[src/rtl/trap_filter_pz.sv]
// trap_filter_pz: reloadable trapezoidal shaper with pole-zero correction,
// saturating output, sticky overflow and threshold peak detector.
// Latency 4 cycles input_valid -> output_valid; no backpressure: every valid
// sample is taken except during a config flush, where samples are dropped.
//
// Ports
//   clk, reset                 rising-edge clock, synchronous active-high reset
//   input_data / input_valid   unsigned ADC sample and its strobe
//   cfg_k/l/m/shift, cfg_load  run-time coefficients and reload request
//   threshold                  signed peak-detector threshold
//   cfg_busy / cfg_err         flush in progress / illegal config rejected
//   output_data / output_valid signed saturated shaped sample and strobe
//   peak_data / peak_valid     excursion maximum and its 1-cycle strobe
//   overflow                   sticky saturation flag
module trap_filter_pz #(
  parameter int DATA_W = 12,
  parameter int OUT_W  = 16,
  parameter int ACC_W  = 40,
  parameter int DEPTH  = 64,
  parameter int KL_W   = 7,
  parameter int M_W    = 10
) (
  input  logic                    clk,
  input  logic                    reset,
  input  logic [DATA_W-1:0]       input_data,
  input  logic                    input_valid,
  input  logic [KL_W-1:0]         cfg_k,
  input  logic [KL_W-1:0]         cfg_l,
  input  logic [M_W-1:0]          cfg_m,
  input  logic [4:0]              cfg_shift,
  input  logic                    cfg_load,
  input  logic signed [OUT_W-1:0] threshold,
  output logic                    cfg_busy,
  output logic                    cfg_err,
  output logic signed [OUT_W-1:0] output_data,
  output logic                    output_valid,
  output logic signed [OUT_W-1:0] peak_data,
  output logic                    peak_valid,
  output logic                    overflow
);

  localparam int PTR_W = $clog2(DEPTH);
  localparam int D_W   = DATA_W + 2;
  localparam int MD_W  = M_W + 1 + D_W;
  localparam logic [KL_W:0]      DEPTH_C = (KL_W+1)'(DEPTH);
  localparam logic [PTR_W-1:0]   PTR_MAX = PTR_W'(DEPTH - 1);

  typedef enum logic {ST_RUN = 1'b0, ST_FLUSH = 1'b1} state_t;

  state_t                   state_q, state_d;
  logic                     load_ok, err_d, flush_now, accept;

  logic [KL_W-1:0]          k_q, l_q;
  logic [M_W-1:0]           m_q;
  logic [4:0]               shift_q;
  logic                     cfg_err_q;

  logic [DATA_W-1:0]        mem_q [DEPTH];
  logic [PTR_W-1:0]         wr_q;
  logic [KL_W:0]            fill_q;

  logic                     v1_q, v2_q, v3_q, out_vld_q;
  logic signed [D_W-1:0]    d_q;
  logic signed [ACC_W-1:0]  p_q, md_q, r_q, s_q;
  logic signed [OUT_W-1:0]  out_dat_q;

  logic                     armed_q, armed_d, pk_vld_q, pk_vld_d, ovf_q;
  logic signed [OUT_W-1:0]  max_q, max_d, pk_dat_q, pk_dat_d;

  // Config legality: 1 <= k <= l and k + l fits in the delay line.
  logic [KL_W:0] new_sum;
  logic          cfg_legal;
  assign new_sum   = {1'b0, cfg_k} + {1'b0, cfg_l};
  assign cfg_legal = (cfg_k != '0) && (cfg_k <= cfg_l) && (new_sum <= DEPTH_C);

  always_comb begin
    state_d = state_q;
    load_ok = 1'b0;
    err_d   = 1'b0;
    case (state_q)
      ST_RUN: begin
        if (cfg_load) begin
          if (cfg_legal) begin
            load_ok = 1'b1;
            state_d = ST_FLUSH;
          end else begin
            err_d = 1'b1;
          end
        end
      end
      ST_FLUSH: state_d = ST_RUN;
      default:  state_d = ST_RUN;
    endcase
  end

  // The accepting cycle and the flush cycle both squash in-flight samples.
  assign flush_now = load_ok || (state_q == ST_FLUSH);
  assign accept    = input_valid && !flush_now;

  // Delay-line taps. A tap reads zero until that many samples have been
  // written, so stale RAM contents never leak after a flush. Distance DEPTH
  // lands on wr_q itself, which still holds the oldest sample this cycle.
  logic [KL_W:0]      k_ext, l_ext, kl_ext;
  logic [PTR_W-1:0]   a_k, a_l, a_kl;
  logic [DATA_W-1:0]  x_k, x_l, x_kl;
  logic signed [D_W-1:0] d_c;
  assign k_ext  = {1'b0, k_q};
  assign l_ext  = {1'b0, l_q};
  assign kl_ext = k_ext + l_ext;
  assign a_k    = wr_q - PTR_W'(k_ext);
  assign a_l    = wr_q - PTR_W'(l_ext);
  assign a_kl   = wr_q - PTR_W'(kl_ext);
  assign x_k    = (fill_q >= k_ext)  ? mem_q[a_k]  : '0;
  assign x_l    = (fill_q >= l_ext)  ? mem_q[a_l]  : '0;
  assign x_kl   = (fill_q >= kl_ext) ? mem_q[a_kl] : '0;
  assign d_c    = $signed({2'b00, input_data}) - $signed({2'b00, x_k})
                - $signed({2'b00, x_l}) + $signed({2'b00, x_kl});

  logic signed [MD_W-1:0]  md_c;
  logic signed [ACC_W-1:0] s_c, sh_c;
  logic [ACC_W-OUT_W:0]    hi_c;
  logic                    sat_pos, sat_neg;
  logic signed [OUT_W-1:0] o_c;
  assign md_c = $signed({1'b0, m_q}) * d_q;
  assign s_c  = s_q + r_q;
  assign sh_c = s_c >>> shift_q;
  // In range only when every bit above the output sign bit matches it.
  assign hi_c    = sh_c[ACC_W-1:OUT_W-1];
  assign sat_pos = !sh_c[ACC_W-1] && (|hi_c);
  assign sat_neg =  sh_c[ACC_W-1] && !(&hi_c);
  assign o_c = sat_pos ? {1'b0, {(OUT_W-1){1'b1}}} :
               sat_neg ? {1'b1, {(OUT_W-1){1'b0}}} : sh_c[OUT_W-1:0];

  always_comb begin
    armed_d  = armed_q;
    max_d    = max_q;
    pk_vld_d = 1'b0;
    pk_dat_d = pk_dat_q;
    if (v3_q) begin
      if (o_c > threshold) begin
        armed_d = 1'b1;
        if (o_c > max_q) max_d = o_c;
      end else if (armed_q) begin
        pk_vld_d = 1'b1;
        pk_dat_d = max_q;
        armed_d  = 1'b0;
        max_d    = '0;
      end
    end
  end

  always_ff @(posedge clk) begin
    if (accept && !reset) mem_q[wr_q] <= input_data;
  end

  always_ff @(posedge clk) begin
    if (reset) begin
      state_q   <= ST_RUN;
      cfg_err_q <= 1'b0;
      k_q       <= KL_W'(4);
      l_q       <= KL_W'(6);
      m_q       <= '0;
      shift_q   <= '0;
      wr_q      <= '0;
      fill_q    <= '0;
      v1_q      <= 1'b0;
      v2_q      <= 1'b0;
      v3_q      <= 1'b0;
      out_vld_q <= 1'b0;
      d_q       <= '0;
      p_q       <= '0;
      md_q      <= '0;
      r_q       <= '0;
      s_q       <= '0;
      out_dat_q <= '0;
      armed_q   <= 1'b0;
      max_q     <= '0;
      pk_vld_q  <= 1'b0;
      pk_dat_q  <= '0;
      ovf_q     <= 1'b0;
    end else begin
      state_q   <= state_d;
      cfg_err_q <= err_d;
      if (load_ok) begin
        k_q     <= cfg_k;
        l_q     <= cfg_l;
        m_q     <= cfg_m;
        shift_q <= cfg_shift;
      end
      v1_q <= accept;
      if (accept) begin
        d_q    <= d_c;
        wr_q   <= (wr_q == PTR_MAX) ? '0 : wr_q + PTR_W'(1);
        fill_q <= (fill_q == DEPTH_C) ? fill_q : fill_q + (KL_W+1)'(1);
      end
      if (flush_now) begin
        fill_q    <= '0;
        v2_q      <= 1'b0;
        v3_q      <= 1'b0;
        out_vld_q <= 1'b0;
        p_q       <= '0;
        s_q       <= '0;
        armed_q   <= 1'b0;
        max_q     <= '0;
        pk_vld_q  <= 1'b0;
        ovf_q     <= 1'b0;
      end else begin
        v2_q <= v1_q;
        if (v1_q) begin
          p_q  <= p_q + {{(ACC_W-D_W){d_q[D_W-1]}}, d_q};
          md_q <= {{(ACC_W-MD_W){md_c[MD_W-1]}}, md_c};
        end
        v3_q <= v2_q;
        if (v2_q) r_q <= p_q + md_q;
        out_vld_q <= v3_q;
        if (v3_q) begin
          s_q       <= s_c;
          out_dat_q <= o_c;
          if (sat_pos || sat_neg) ovf_q <= 1'b1;
        end
        armed_q  <= armed_d;
        max_q    <= max_d;
        pk_vld_q <= pk_vld_d;
        pk_dat_q <= pk_dat_d;
      end
    end
  end

  assign cfg_busy     = (state_q == ST_FLUSH);
  assign cfg_err      = cfg_err_q;
  assign output_data  = out_dat_q;
  assign output_valid = out_vld_q;
  assign peak_data    = pk_dat_q;
  assign peak_valid   = pk_vld_q;
  assign overflow     = ovf_q;

endmodule
[config.mk]
export PLATFORM = asap7
export DESIGN_NAME = trap_filter_pz
export DESIGN_NICKNAME = d
export VERILOG_FILES = /design/src/rtl/trap_filter_pz.sv
export SDC_FILE = /design/constraint.sdc
export NUM_CORES = 2
export LEC_CHECK = 0
export CAP_MARGIN = 20
export CORE_MARGIN = 1
export CORE_UTILIZATION = 66
export CORNER = WC
export CTS_CLUSTER_SIZE = 30
export DETAILED_ROUTE_END_ITERATION = 8
export DONT_BUFFER_PORTS = 1
export MAX_ROUTING_LAYER = M5
export PLACE_DENSITY = 0.94
export SETUP_SLACK_MARGIN = 20.0
export SLEW_MARGIN = 20
export SYNTH_ARGS = -nofsm -noshare
export SYNTH_HDL_FRONTEND = slang
export SYNTH_SLANG_ARGS = --single-unit
[constraint.sdc]
# times in ps, capacitances in fF
create_clock -name clk -period 4770 [get_ports clk]
set_input_delay 954 -clock clk [delete_from_list [all_inputs] [get_ports clk]]
set_output_delay 954 -clock clk [all_outputs]
set_load 1 [all_outputs]
==> results.sh <==
export IMPL_start_util=0.664
export IMPL_gp_congestion=0.828
export IMPL_first_global_vias=90370
export IMPL_synthCells=11365
export IMPL_core_area_um2=1890
export IMPL_yosys_warnings=1
export IMPL_utilization=0.651
export IMPL_min_path_type="flip-flop to flip-flop"
export IMPL_grtUsageTotal=0.244
export IMPL_grt_max_degree=84
export IMPL_post_cts_setup_buffers=0
export IMPL_critical_path_max_fanout=56
export IMPL_ctsResizeCount=0
export IMPL_synth_distinct_cells=51
export IMPL_numCtsBuffers=58
export IMPL_synth_top_area_cell="DFFHQNx1"
export IMPL_ys_seq_area_frac=0.238
export IMPL_fin_crit_ps=2203
export IMPL_criticalPathCategory="flip-flop to flip-flop"
export IMPL_gr_usage_m3=0.397
export IMPL_postRouteAntennaNets=0
export IMPL_overflow=0
export IMPL_dpl_hpwl_mm=22.3
export IMPL_peakVddDrop_mv=0.745
export IMPL_drt_total_wl_mm=34.3
export IMPL_clock_sinks=1027
export IMPL_rsz0062_at_grt="no"
export IMPL_postLayoutCellArea_um2=1230
export IMPL_cts_max_level=2
export IMPL_m4_usage=0.0636
export IMPL_nFillCells=8193
export IMPL_fp_dieW_um=45.7
export IMPL_power_density_nw_per_um2=560
export IMPL_period_share=0.462
export IMPL_synth_area_um2=1260
export IMPL_critPathLaunchType="flip-flop"
export IMPL_vias=103365
export IMPL_syn_to_final_growth_pct=-1.91
export IMPL_final_setup_viol_count=0
export IMPL_hold_viol=0
export IMPL_max_slew_margin=0.162
export IMPL_fin_skew_ps=16.2
export IMPL_cts_tree="built"
export IMPL_use_m2=0.402
export IMPL_ys_async_sr_fraction=0
export IMPL_worstPathRequired_ps=4888
export IMPL_crit_top_cell="FAx1"
export IMPL_detail_route_wl_per_cell_um=3.15
export IMPL_diodes=0
export IMPL_synth_top_area_frac=0.238
export IMPL_drc_errors=0
export IMPL_busiest_layer="M2"
export IMPL_placed_cell_area_um2=1200
export IMPL_io_pin_count=98
export IMPL_final_max_slew_violation_count=0
export IMPL_timing_fmax_mhz=454
export IMPL_leakagePower_nw=17000
export IMPL_synthFlopType="DFFHQNx1"
export IMPL_clock_path_buffers=3
export IMPL_syn_num_nets=11595
export IMPL_io_buffers=0
export IMPL_fin_nets=10660
export IMPL_ys_seq_elements=1027
export IMPL_avgSynthCellArea_um2=0.111
export IMPL_crit_slowest_cell="DFFHQNx1"
export IMPL_cpLargestDelayFamily="buffers and inverters"
export IMPL_finalSetupTns_ps=0
export IMPL_critPathMaxStageDelay_ps=125
export IMPL_maxCapViolCount=0
export IMPL_die_area_um2=2080
export IMPL_first_iter_violations=3202
export IMPL_cts_root_buffer="BUFx16f"
export IMPL_outcome="complete, no violations"
export IMPL_drt_pass1_iter_count=7
export IMPL_path_clk_slew_ps=33
export IMPL_clk_latency_ps=139
export IMPL_arrival_ps=2321
export IMPL_hold_buffers=0
export IMPL_cp_num_buf_inv=13
export IMPL_grt_pass1_wl_mm=50.7
export IMPL_rows=161
export IMPL_vias_per_cell=9.50
export IMPL_drive_above_1_share=0.281
export IMPL_synth_area_leaders="DFFHQNx1, AO21x1, AND2x2"
export IMPL_die_h_um=45.7
export IMPL_tightest_slew_ps=268
export IMPL_end_kind="flip-flop"
synthesized netlist by cell type (41+ instances only):
library cell / count
XNOR2x2: 234
OR3x1: 389
AND4x1: 101
AO221x1: 41
INVx1: 859
AOI211x1: 42
AO21x1: 2593
OAI21x1: 88
AND2x2: 1144
FAx1: 169
OR4x1: 91
OA211x2: 666
BUFx2: 1136
AOI21x1: 61
AND3x1: 407
OR2x2: 139
DFFHQNx1: 1027
OA22x2: 50
XOR2x2: 110
MAJx2: 107
OA21x2: 91
NAND2x1: 492
NOR2x1: 1010
flip-flops by register name, summed over array words and instances (netlist names), 6 cells and up:
| signal | count |
|---|---|
| max_q | 16 |
| fill_q | 8 |
| m_q | 10 |
| mem_q | 768 |
| l_q | 7 |
| output_data | 16 |
| md_q | 25 |
| d_q | 14 |
| wr_q | 6 |
| r_q | 40 |
| k_q | 7 |
| s_q | 40 |
| peak_data | 16 |
| p_q | 40 |
final cells by class:
class	instances	area [um2]	area share
clock buffers	87	30.4	0.0247
clock inverters	20	2.54	0.00206
inverters	859	37.9	0.0307
multi-input cells	8297	833	0.676
flip-flops and latches	1027	300	0.243
well taps	403	11.8	0.00952
repair buffers	187	18.0	0.0146
per-stage QoR:
step                hold WS, ps  std cells  worst slack [ps]  power, mW
floorplan                  76.3      11365              2695      0.469
global placement           79.5      10761              2589      0.491
detailed placement         79.9      10767              2606      0.495
CTS                        80.3      10874              2646      0.678
global route               82.7      10880              2546      0.698
finish                     80.0      10880              2567      0.691
kinds of logic after synthesis:
logic type      Yosys count  share of synthesized area
compound gates         3808                      0.305
xor+xnor                348                     0.0444
fa+ha+maj               276                     0.0386
buf+inv                2041                     0.0993
flops                  1027                      0.238
simple gates           3865                      0.275
power breakdown:
part           switching [mW]  leakage (nW)  internal (mW)  total (mW)
Sequential             0.0150          3240          0.216       0.234
Combinational           0.138         13100          0.114       0.266
Clock                  0.0763           706          0.114       0.191
Total                   0.230         17000          0.444       0.691
path summary, 6_finish.rpt:
| check | end | slack, ps | cells past startpoint | from |
|---|---|---|---|---|
| setup / recovery | d_q[12] | 2567 | 38 | k_q[0] |
| hold / removal | overflow | 80 | 1 | overflow |
| setup reg to reg | d_q[12] | 2567 | 38 | k_q[0] |
| hold reg to reg | overflow | 80 | 1 | overflow |
layer usage:
metal	share of wire	wire length [um]
M2	0.26	8940
M3	0.49	16800
M4	0.20	7020
M5	0.045	1560
M6	0	0
M7	0	0
layout by cell type, fill, tap and decap left out, types with 33 or more instances in the layout:
master    Yosys  routed
OR4x1        91      91
OAI21x1      88      88
AO221x1      41      41
XNOR2x2     234     234
BUFx24        0      58
INVx1       859     847
AO22x1       33      33
AOI211x1     42      42
DFFHQNx1   1027    1018
AND4x1      101     101
AOI21x1      61      61
OA211x2     666     666
BUFx5         0      43
NAND2x1     492     492
FAx1        169     169
OA21x2       91      91
NOR2x1     1010    1010
XOR2x2      110     110
AND3x1      407     407
OR3x1       389     389
OR2x2       139     139
AND2x2     1144    1144
OA22x2       50      50
BUFx2      1136      96
MAJx2       107     107
AO21x1     2593    2592
Note: power is estimated with default switching activity, not from simulation.
